File: src/rtl/instr_fetch_ctrl.sv
// Instruction fetch controller: issues one word-aligned memory read at a time,
// holds the returned word for decode and discards data fetched before a redirect.
module instr_fetch_ctrl #(
    parameter logic [31:0] RESET_ADDR = 32'h0000_0000
) (
    input  logic        clk,
    input  logic        rst,
    input  logic        redirect_valid,
    input  logic [31:0] redirect_addr,
    output logic        mem_req,
    output logic [31:0] mem_addr,
    input  logic        mem_ready,
    input  logic [31:0] mem_rdata,
    output logic        inst_valid,
    output logic [31:0] inst_data,
    output logic [31:0] inst_pc,
    input  logic        inst_ready
);

    localparam int unsigned AW = 32;
    localparam int unsigned WW = AW - 2;
    localparam logic [AW-1:0] RESET_PC = {RESET_ADDR[AW-1:2], 2'b00};

    typedef enum logic [1:0] {
        IDLE  = 2'd0,
        FETCH = 2'd1,
        HOLD  = 2'd2,
        FLUSH = 2'd3
    } state_t;

    state_t        state_q, state_d;
    logic [AW-1:0] pc_q, pc_d;
    logic [AW-1:0] mem_addr_q, mem_addr_d;
    logic          inst_valid_q, inst_valid_d;
    logic [AW-1:0] inst_data_q, inst_data_d;
    logic [AW-1:0] inst_pc_q, inst_pc_d;
    logic [AW-1:0] redir_pc;
    logic [AW-1:0] pc_next;

    assign redir_pc = {redirect_addr[AW-1:2], 2'b00};
    assign pc_next  = {pc_q[AW-1:2] + WW'(1), 2'b00};

    // Next-state and register updates; a redirect outranks every other event.
    always_comb begin
        state_d      = state_q;
        pc_d         = pc_q;
        mem_addr_d   = mem_addr_q;
        inst_valid_d = inst_valid_q;
        inst_data_d  = inst_data_q;
        inst_pc_d    = inst_pc_q;

        if (redirect_valid) begin
            pc_d         = redir_pc;
            inst_valid_d = 1'b0;
        end

        unique case (state_q)
            IDLE: begin
                mem_addr_d = redirect_valid ? redir_pc : pc_q;
                state_d    = FETCH;
            end
            FETCH: begin
                if (redirect_valid) begin
                    // An unfinished request must still complete, so drain it in FLUSH.
                    if (mem_ready) begin
                        mem_addr_d = redir_pc;
                    end else begin
                        state_d = FLUSH;
                    end
                end else if (mem_ready) begin
                    inst_data_d  = mem_rdata;
                    inst_pc_d    = mem_addr_q;
                    inst_valid_d = 1'b1;
                    pc_d         = pc_next;
                    state_d      = HOLD;
                end
            end
            HOLD: begin
                if (redirect_valid) begin
                    mem_addr_d = redir_pc;
                    state_d    = FETCH;
                end else if (inst_ready) begin
                    inst_valid_d = 1'b0;
                    mem_addr_d   = pc_q;
                    state_d      = FETCH;
                end
            end
            FLUSH: begin
                if (mem_ready) begin
                    mem_addr_d = redirect_valid ? redir_pc : pc_q;
                    state_d    = FETCH;
                end
            end
            default: state_d = IDLE;
        endcase
    end

    always_ff @(posedge clk or posedge rst) begin
        if (rst) begin
            state_q      <= IDLE;
            pc_q         <= RESET_PC;
            mem_addr_q   <= RESET_PC;
            inst_valid_q <= 1'b0;
            inst_data_q  <= '0;
            inst_pc_q    <= '0;
        end else begin
            state_q      <= state_d;
            pc_q         <= pc_d;
            mem_addr_q   <= mem_addr_d;
            inst_valid_q <= inst_valid_d;
            inst_data_q  <= inst_data_d;
            inst_pc_q    <= inst_pc_d;
        end
    end

    assign mem_req    = (state_q == FETCH) || (state_q == FLUSH);
    assign mem_addr   = mem_addr_q;
    assign inst_valid = inst_valid_q;
    assign inst_data  = inst_data_q;
    assign inst_pc    = inst_pc_q;

endmodule

File: config.mk
export PLATFORM = ihp-sg13g2
export DESIGN_NAME = instr_fetch_ctrl
export DESIGN_NICKNAME = d
export VERILOG_FILES = /design/src/rtl/instr_fetch_ctrl.sv
export SDC_FILE = /design/constraint.sdc
export NUM_CORES = 1
export LEC_CHECK = 0
export BUFFER_PORTS_ARGS = -buffer_cell sg13g2_buf_2
export CORE_AREA = 18 18 160 163
export CTS_CLUSTER_DIAMETER = 120
export CTS_CLUSTER_SIZE = 5
export DETAILED_ROUTE_END_ITERATION = 10
export DIE_AREA = 0 0 178 181
export GPL_ROUTABILITY_DRIVEN = 0
export PLACE_DENSITY = 0.95
export SYNTH_ARGS = -nofsm -noshare
export SYNTH_HDL_FRONTEND = slang
export SYNTH_SLANG_ARGS = --single-unit
File: constraint.sdc
create_clock -name clk -period 7.2 [get_ports clk]
set_input_delay 1.08 -clock clk [delete_from_list [all_inputs] [get_ports clk]]
set_output_delay 1.08 -clock clk [all_outputs]
set_load 0.005 [all_outputs]
==> out/results.ini, run 1 <==
[outcome]
status = finished, violations left
violations = fanout limit

[place]
hpwlAfterDp_um = 18200
io_buffers = 164
placed_cells = 714

[synth]
ys_types = 33
synthTopCellsByArea = dfrbpq_1 (56%), mux2_1 (20%), nand3_1 (2.7%), o21ai_1 (2.3%), nand2_1 (2.0%)
synth_area_um2 = 11400
synth_top_area_share_pct = 56.4
synth_compound_area_share_pct = 4.11
synth_nets = 604
synth-xor-area-share_pct = 1.15
avgSynthCellArea_um2 = 21.3
ys_seq_area_share_pct = 56.4
ys_warn_count = 1
synth_top_area_cell = dfrbpq_1
synth_simple_gate_area_share_pct = 13.5
synth_comb_area_leader = multiplexers
ys_ff_latch = 131
synth_mux_area_share_pct = 20.1
synthCells = 535

[floorplan]
taps = 0
die_area_um2 = 32200
die_h_um = 181
initial_core_util_pct = 55.9
rows = 38
coreArea_um2 = 20300
io_pins = 167
die_w_um = 178

[route]
drtIter0Drc = 339
routed_wirelength_um = 25300
drtPass1Iterations = 5
drt-vias-per-instance = 6.59
wl_per_cell_um = 33.1
postRouteAntennaNets = 0
post-route-drc-count = 0
vias = 5047

[critical_path]
reg2reg_slack_ps = 4970
startpoint = mem_ready
crit_required_ps = 7440
regToRegStartpoint = state_q[1]
cp.arrival_ps = 3060
r2r_cells = 7
critPathKind = in -> reg
crit_path_max_fanout = 8
r2r_end = inst_data[23]
start_kind = primary input
cp-end-kind = register

[sta]
rsz0062_at_grt = no
clock.fmax_mhz = 355
timing.final.crit_share_pct = 39.1
clock_skew_ps = 5.83
hold_violations = 0
worst_slew_pin_slew_ps = 536
min_period_ps = 2820
final-max-slew-violation-count = 0
setup_tns_ps = 0
drv_fanout = 1
finalSetupViolCount = 0
slew_headroom_pct = 78.6

[final_layout]
instances_no_fill = 766
fillers = 808
regArea_um2 = 6420
layout-drive-gt1-share_pct = 28.6
layout_commonest_cell = buf_2
multi_input_comb_area_um2 = 4430
layout_common_cells = buf_2 (164), dfrbpq_1 (131), mux2_1 (125), buf_1 (59), nand3_1 (34)
nNetsFinal = 834
final_util_pct = 70.6
antenna_cells = 0
area_growth_syn_to_layout_pct = 26.2

[clocking]
insertion_delay_ps = 360
clk_path_buf_depth = 3
tritoncts = done
clockRootBuffer = buf_8
cts_sinks = 131
postCtsSetupRepairBufs = 0
cts_made_buffers = 49
clk_pin_slew_ps = 20
cts_resized = 0
cts_hold_buf = 0
h-tree-depth = 5

[hold_path]
worst_hold_path_type = reg -> reg
worstHoldPathCells = 2
hold-path-endpoint = pc_q[1]
min_from = pc_q[1]

[global_routing]
grt_max_degree = 17
grt_usage_pct = 10.5
antenna_found_initial = 0
grt_pass1_vias = 5225
overflow = 0
grt_pass1_wl_um = 38900

[power]
p_leak_nw = 511
ir_drop_uv = 3560
p_per_area_nw_per_um2 = 186

[run]
max_cap_viol_count = 0

==> area by class of cell <==
class	count	area share [%]
flip-flops and latches	131	44.7
multi-input cells	347	30.8
inverters	13	0.493
repair buffers	223	13.4
clock buffers	49	10.5
clock inverters	3	0.114
==> worst max-delay path, cell delays in order <==
cell and delay, ps:
buf_2 100, nand3b_1 220, nor2_1 490, buf_1 310, buf_1 190, buf_1 200
buf_1 250, mux2_1 220
==> flip-flops by register name, indices dropped and copies added (netlist names) <==
| name | flops |
|---|---|
| mem_addr | 32 |
| state_q | 2 |
| inst_pc | 32 |
| inst_valid | 1 |
| inst_data | 32 |
| pc_q | 32 |
==> cell families (layout without fill, tap and decap cells) <==
kind of cell	Yosys count	after routing
AOI/OAI and AO/OA	47	47
xor gates and xnor gates	9	9
buffers and inverters	57	288
DFF	131	131
muxes	126	126
and+or+nand+nor	165	165
==> through the flow <==
step | total power (W) | hold slack, ps | instance area [um^2] | worst slack [ps]
final | 0.00268 | 276 | 14400 | 4380
after global routing | 0.00277 | 295 | 14400 | 4250
after CTS | 0.00269 | 279 | 14400 | 4390
after detailed placement | 0.00174 | 272 | 12800 | 4010
after global placement | 0.00172 | 267 | 12800 | 4090
after floorplan | 0.00153 | 257 | 11400 | 3670
==> cells in the mapped netlist <==
| master | number |
|---|---|
| a21o_1 | 7 |
| a21oi_1 | 2 |
| a22oi_1 | 9 |
| and4_1 | 1 |
| buf_1 | 16 |
| buf_16 | 1 |
| buf_2 | 22 |
| buf_4 | 2 |
| buf_8 | 3 |
| dfrbpq_1 | 131 |
| inv_1 | 13 |
| mux2_1 | 125 |
| mux2_2 | 1 |
| nand2_1 | 31 |
| nand2_2 | 1 |
| nand2b_1 | 11 |
| nand3_1 | 34 |
| nand3b_1 | 1 |
| nand4_1 | 14 |
| nor2_1 | 21 |
| nor2b_1 | 17 |
| nor3_1 | 8 |
| nor3_2 | 1 |
| nor4_1 | 11 |
| nor4_2 | 1 |
| o21ai_1 | 29 |
| or2_1 | 1 |
| or2_2 | 1 |
| or3_1 | 1 |
| or4_1 | 9 |
| or4_2 | 1 |
| xnor2_1 | 6 |
| xor2_1 | 3 |
==> worst max path at each step <==
stage | end | slack, ps | depth (start not counted)
after floorplan | inst_data[0] | 3670 | 1
after global placement | inst_data[17] | 4090 | 8
after detailed placement | inst_data[22] | 4010 | 8
after CTS | inst_data[23] | 4390 | 8
after global routing | inst_data[15] | 4250 | 8
final | inst_data[23] | 4380 | 8
==> per-layer routing <==
metal	vias to the layer above	track usage [%]	wire length (um)	share of wire, %
Metal1	2473	-	-	-
Metal2	2406	27.6	13600	54
Metal3	168	15.2	10800	43
Metal4	0	0.534	936	3.7
Metal5	-	0	0	0
==> power by group <==
| part | internal, W | switching [W] |
|---|---|---|
| clock | 0.000658 | 0.000268 |
| sequential | 0.00125 | 0.0000920 |
| combinational | 0.000240 | 0.000163 |
| total | 0.00215 | 0.000524 |
Power figures use the tool's default switching activity.
==> run 2, diff against run 1 <==
--- a/config.mk
+++ b/config.mk
@@ -6,13 +6,13 @@
 export NUM_CORES = 1
 export LEC_CHECK = 0
 export BUFFER_PORTS_ARGS = -buffer_cell sg13g2_buf_2
-export CORE_AREA = 18 18 160 163
+export CORE_AREA = 18 18 165 168
 export CTS_CLUSTER_DIAMETER = 120
 export CTS_CLUSTER_SIZE = 5
 export DETAILED_ROUTE_END_ITERATION = 10
-export DIE_AREA = 0 0 178 181
+export DIE_AREA = 0 0 183 186
 export GPL_ROUTABILITY_DRIVEN = 0
-export PLACE_DENSITY = 0.95
+export PLACE_DENSITY = 0.91
 export SYNTH_ARGS = -nofsm -noshare
 export SYNTH_HDL_FRONTEND = slang
 export SYNTH_SLANG_ARGS = --single-unit
==> constraint.sdc (replaced) <==
create_clock -name clk -period 2.9 [get_ports clk]
set_input_delay 0.435 -clock clk [delete_from_list [all_inputs] [get_ports clk]]
set_output_delay 0.435 -clock clk [all_outputs]
set_load 0.005 [all_outputs]
==> out/results.ini, run 2 (synthesis results as in run 1) <==
[outcome]
status = finished, violations left  ; unchanged
violations = fanout limit  ; unchanged

[final_layout]
antenna_cells = 0  ; unchanged
nNetsFinal = 838  ; was 834
layout_common_cells = buf_2 (170), dfrbpq_1 (131), mux2_1 (125), buf_1 (56), nand3_1 (34)  ; was buf_2 (164), dfrbpq_1 (131), mux2_1 (125), buf_1 (59), nand3_1 (34)
instances_no_fill = 770  ; was 766
layout-drive-gt1-share_pct = 29.4  ; was 28.6%
layout_commonest_cell = buf_2  ; unchanged
area_growth_syn_to_layout_pct = 26.6  ; was 26.2%

[sta]
hold_violations = 0  ; unchanged
clock_skew_ps = 9.87  ; was 5.83 ps
timing.final.crit_share_pct = 60.5
worst_slew_pin_slew_ps = 543  ; was 536 ps
slew_headroom_pct = 78.4  ; was 78.6%
rsz0062_at_grt = no  ; unchanged
min_period_ps = 1750
setup_tns_ps = 0  ; unchanged
clock.fmax_mhz = 570
layout_setup_ws_ps = 1150  ; was 4380 ps
drv_fanout = 1  ; unchanged
hold_ws_ps = 251  ; was 276 ps
finalSetupViolCount = 0  ; unchanged
final-max-slew-violation-count = 0  ; unchanged

[hold_path]
worst_hold_path_type = in -> reg  ; was reg -> reg
worstHoldPathCells = 3  ; was 2

[critical_path]
path_buf_inv = 2  ; was 5
crit_path_top_delay_cell = nor2_1  ; unchanged
cp.arrival_ps = 1990  ; was 3060 ps
cp_top_family = simple AND/OR/NAND/NOR gates  ; was buffers and inverters
cp-end-kind = register  ; unchanged
cpPeakStageDelay_ps = 460  ; was 490 ps
r2r_cells = 5  ; was 7
critPathKind = reg -> reg  ; was in -> reg
reg2reg_slack_ps = 1150  ; was 4970 ps
start_kind = register  ; was primary input
crit_path_max_fanout = 8  ; unchanged
worstPathCellList = nand3b_1 -> nor2_1 -> buf_4 -> buf_2 -> mux2_1  ; was buf_2 -> nand3b_1 -> nor2_1 -> buf_1 -> buf_1 -> buf_1 -> buf_1 -> mux2_1
crit_required_ps = 3140  ; was 7440 ps
path_depth = 5  ; was 8

[route]
drtPass1Iterations = 4  ; was 5
routed_wirelength_um = 24200  ; was 25300 um
postRouteAntennaNets = 0  ; unchanged
wl_per_cell_um = 31.4  ; was 33.1 um
drt-vias-per-instance = 6.32  ; was 6.59
vias = 4866  ; was 5047
post-route-drc-count = 0  ; unchanged
drtIter0Drc = 255  ; was 339

[clocking]
h-tree-depth = 5  ; unchanged
tritoncts = done  ; unchanged
clk_pin_slew_ps = 30  ; was 20 ps
cts_made_buffers = 49  ; unchanged
insertion_delay_ps = 360  ; about the same
clk_path_buf_depth = 3  ; unchanged
cts_resized = 0  ; unchanged
postCtsSetupRepairBufs = 0  ; unchanged
cts_sinks = 131  ; unchanged
clockRootBuffer = buf_8  ; unchanged
cts_hold_buf = 0  ; unchanged

[place]
placed_cells = 718  ; was 714
pre_cts_ws_ps = 763  ; was 4010 ps
hpwlAfterDp_um = 18200  ; about the same
io_buffers = 164  ; unchanged

[floorplan]
io_pins = 167  ; unchanged
die_h_um = 186  ; was 181 um
taps = 0  ; unchanged
coreArea_um2 = 21600  ; was 20300 um^2
rows = 39  ; was 38
die_w_um = 183  ; was 178 um
initial_core_util_pct = 52.7  ; was 55.9%
die_area_um2 = 34000  ; was 32200 um^2

[global_routing]
overflow = 0  ; unchanged
grt_max_degree = 17  ; unchanged
grt_pass1_vias = 5120  ; was 5225
grt_pass1_wl_um = 37000  ; was 38900 um
antenna_found_initial = 0  ; unchanged
grt_usage_pct = 9.47  ; was 10.5%

[power]
ir_drop_uv = 3970  ; was 3560 uV
p_per_area_nw_per_um2 = 459  ; was 186 nW/um^2
p_leak_nw = 581  ; was 511 nW

[run]
max_cap_viol_count = 0  ; unchanged

==> run 2: cell types whose count changed in the layout (fill, tap and decap cells not counted), sizes merged <==
cell / change
buf: +4
==> run 2: per-layer routing <==
| layer | vias to the layer above | track usage, % | share of wire, % | wire length [um] |
|---|---|---|---|---|
| Metal2 | 2264 | 24.3 | 52 | 12600 |
| Metal4 | 0 | 0.364 | 3.7 | 897 |
| Metal3 | 130 | 14.5 | 44 | 10600 |
| Metal1 | 2472 | - | - | - |
| Metal5 | - | 0 | 0 | 0 |
==> run 2: power breakdown <==
group          switching, W  internal (W)
sequential         0.000217       0.00311
combinational      0.000389      0.000598
clock              0.000654       0.00163
==> run 2: tightest hold or removal path, delay by kind of cell <==
| family | cells | cell delay, ps |
|---|---|---|
| AOI/OAI and AO/OA | 1 | 40 |
| and+or+nand+nor | 1 | 40 |
| buffers and inverters | 1 | 60 |
==> run 2: path summary, 6_finish.rpt <==
check / start / end
setup / recovery: state_q[1] / inst_pc[18]
hold / removal: redirect_addr[10] / pc_q[10]
setup reg to reg: state_q[1] / inst_pc[18]
hold reg to reg: pc_q[0] / pc_q[0]
max in group asynchronous: rst / inst_pc[21]
min in group asynchronous: rst / inst_data[0]
==> run 2: final cells by class <==
cell class,count,area [um^2]
clock buffers,49,1500
inverters,13,70.8
flip-flops and latches,131,6420
multi-input cells,347,4430
clock inverters,3,16.3
fillers,938,7180
repair buffers,227,1960
==> run 2: through the flow <==
stage / utilization (%) / cell area [um^2] / total power, W
3_3_place_gp: 59.7 / 12900 / 0.00427
4_1_cts: 66.7 / 14400 / 0.00664
6_report: 66.7 / 14400 / 0.00660
5_1_grt: 66.7 / 14400 / 0.00685
2_1_floorplan: - / 11400 / 0.00380
3_5_place_dp: 59.7 / 12900 / 0.00433
==> run 3, diff against run 2 <==
==> constraint.sdc (replaced) <==
create_clock -name clk -period 1.7 [get_ports clk]
set_input_delay 0.255 -clock clk [delete_from_list [all_inputs] [get_ports clk]]
set_output_delay 0.255 -clock clk [all_outputs]
set_load 0.005 [all_outputs]
==> out/results.ini, run 3 (synthesis results as in run 1) <==
[route]
drtIter0Drc = 361  ; was 255
wl_metal4_um = 944  ; was 897 um
drtPass1Iterations = 5  ; was 4
wl_per_cell_um = 31.7  ; was 31.4 um
routed_wirelength_um = 24900  ; was 24200 um
wl_metal3_um = 10300  ; was 10600 um
postRouteAntennaNets = 0  ; unchanged
wl_metal2_um = 13600  ; was 12600 um
vias = 5054  ; was 4866
post-route-drc-count = 0  ; unchanged
drt-vias-per-instance = 6.45  ; was 6.32

[critical_path]
critPathKind = reg -> reg  ; unchanged
worstPathCellList = buf_1 -> nor2b_1 -> nor2_1 -> buf_1 -> buf_1 -> mux2_2 -> mux2_1  ; was nand3b_1 -> nor2_1 -> buf_4 -> buf_2 -> mux2_1
regToRegStartpoint = state_q[0]  ; was state_q[1]
cpPeakStageDelay_ps = 230  ; was 460 ps
r2r_cells = 7  ; was 5
cp_top_family = buffers and inverters  ; was simple AND/OR/NAND/NOR gates
path_buf_inv = 3  ; was 2
reg2reg_slack_ps = 270  ; was 1150 ps
cp.arrival_ps = 1670  ; was 1990 ps
start_kind = register  ; unchanged
crit_path_max_fanout = 8  ; unchanged
cp-end-kind = register  ; unchanged
crit_path_top_delay_cell = nor2b_1  ; was nor2_1
crit_required_ps = 1950  ; was 3140 ps
cpMostUsedCell = buf_1
r2r_end = mem_addr[10]  ; was inst_pc[18]

[global_routing]
grt_pass1_vias = 5161  ; was 5120
grt_pass1_wl_um = 38100  ; was 37000 um
antenna_found_initial = 0  ; unchanged
grt_usage_pct = 9.90  ; was 9.47%
overflow = 0  ; unchanged
grt_max_degree = 17  ; unchanged

[clocking]
cts_hold_buf = 0  ; unchanged
clk_pin_slew_ps = 30  ; about the same
tritoncts = done  ; unchanged
clockRootBuffer = buf_8  ; unchanged
clk_path_buf_depth = 3  ; unchanged
h-tree-depth = 5  ; unchanged
insertion_delay_ps = 370  ; was 360 ps
cts_sinks = 131  ; unchanged
cts_made_buffers = 49  ; unchanged
cts_resized = 0  ; unchanged
postCtsSetupRepairBufs = 0  ; unchanged

[final_layout]
layout_common_cells = buf_2 (174), dfrbpq_1 (131), mux2_1 (125), buf_1 (66)  ; was buf_2 (170), dfrbpq_1 (131), mux2_1 (125), buf_1 (56), nand3_1 (34)
area_growth_syn_to_layout_pct = 27.6  ; was 26.6%
layout-drive-gt1-share_pct = 29.5  ; was 29.4%
layout_commonest_cell = buf_2  ; unchanged
nNetsFinal = 852  ; was 838
final_util_pct = 67.3  ; was 66.7%
antenna_cells = 0  ; unchanged
fillers = 947  ; was 938
multi_input_comb_area_um2 = 4430  ; unchanged
regArea_um2 = 6420  ; unchanged

[floorplan]
die_h_um = 186  ; unchanged
io_pins = 167  ; unchanged
initial_core_util_pct = 52.7  ; unchanged
die_area_um2 = 34000  ; unchanged
coreArea_um2 = 21600  ; unchanged
die_w_um = 183  ; unchanged
taps = 0  ; unchanged
rows = 39  ; unchanged

[hold_path]
worst_hold_path_type = in -> reg  ; unchanged
min_from = redirect_addr[9]  ; was redirect_addr[10]
worstHoldPathCells = 3  ; unchanged
hold-path-endpoint = pc_q[9]  ; was pc_q[10]

[power]
p_per_area_nw_per_um2 = 779  ; was 459 nW/um^2
ir_drop_uv = 19300  ; was 3970 uV
p_leak_nw = 572  ; was 581 nW

[place]
io_buffers = 164  ; unchanged
hpwlAfterDp_um = 18400  ; was 18200 um

[outcome]
status = finished, violations left  ; unchanged
violations = fanout limit  ; unchanged

[sta]
hold_violations = 0  ; unchanged
drv_fanout = 1  ; unchanged
clock.fmax_mhz = 701  ; was 570 MHz
slew_headroom_pct = 85.2  ; was 78.4%
timing.final.crit_share_pct = 83.9  ; was 60.5%
setup_tns_ps = 0  ; unchanged
worst_slew_pin_slew_ps = 371  ; was 543 ps
finalSetupViolCount = 0  ; unchanged
clock_skew_ps = 5.75  ; was 9.87 ps
min_period_ps = 1430  ; was 1750 ps
final-max-slew-violation-count = 0  ; unchanged
hold_ws_ps = 67.1  ; was 251 ps
rsz0062_at_grt = no  ; unchanged

[run]
max_cap_viol_count = 0  ; unchanged

==> run 3: report_power, final <==
group / internal, W / switching, W
Clock: 0.00279 / 0.00112
Sequential: 0.00531 / 0.000381
Combinational: 0.00103 / 0.000676
==> run 3: stage by stage <==
| step | worst slack [ps] | instances | instance area (um^2) | power, W |
|---|---|---|---|---|
| 6_report | 273 | 784 | 14500 | 0.0113 |
| 3_5_place_dp | 209 | 732 | 13000 | 0.00741 |
| 3_3_place_gp | 246 | 732 | 13000 | 0.00730 |
| 5_1_grt | 135 | 784 | 14500 | 0.0117 |
| 4_1_cts | 287 | 784 | 14500 | 0.0114 |
| 2_1_floorplan | 91.4 | 535 | 11400 | 0.00646 |
==> run 3: layout make-up <==
cell class	count	share of cell area [%]
clock inverter	3	0.112
sequential	131	44.2
inverter	13	0.500
timing repair buffer	241	14.3
clock buffer	49	10.4
multi-input combinational	347	30.5
==> run 3: how the worst max path moves through the flow <==
stage | from | to | cells past startpoint
floorplan | rst | inst_data[0] | 1
global placement | mem_ready | inst_data[16] | 7
global route | state_q[0] | mem_addr[10] | 7
finish | state_q[0] | mem_addr[10] | 7
detailed placement | mem_ready | inst_pc[17] | 6
CTS | state_q[0] | mem_addr[10] | 7
==> run 3: metal layers <==
metal,GRT usage (%),vias up,share of wire (%)
Metal1,-,2515,-
Metal2,26.8,2354,55
Metal3,14.2,183,41
Metal4,0.229,2,3.8
Metal5,0,-,0.0080
==> run 3: worst min-delay path: stages <==
cell     delay (ps)
buf_2            60
nand2_1          40
o21ai_1          40
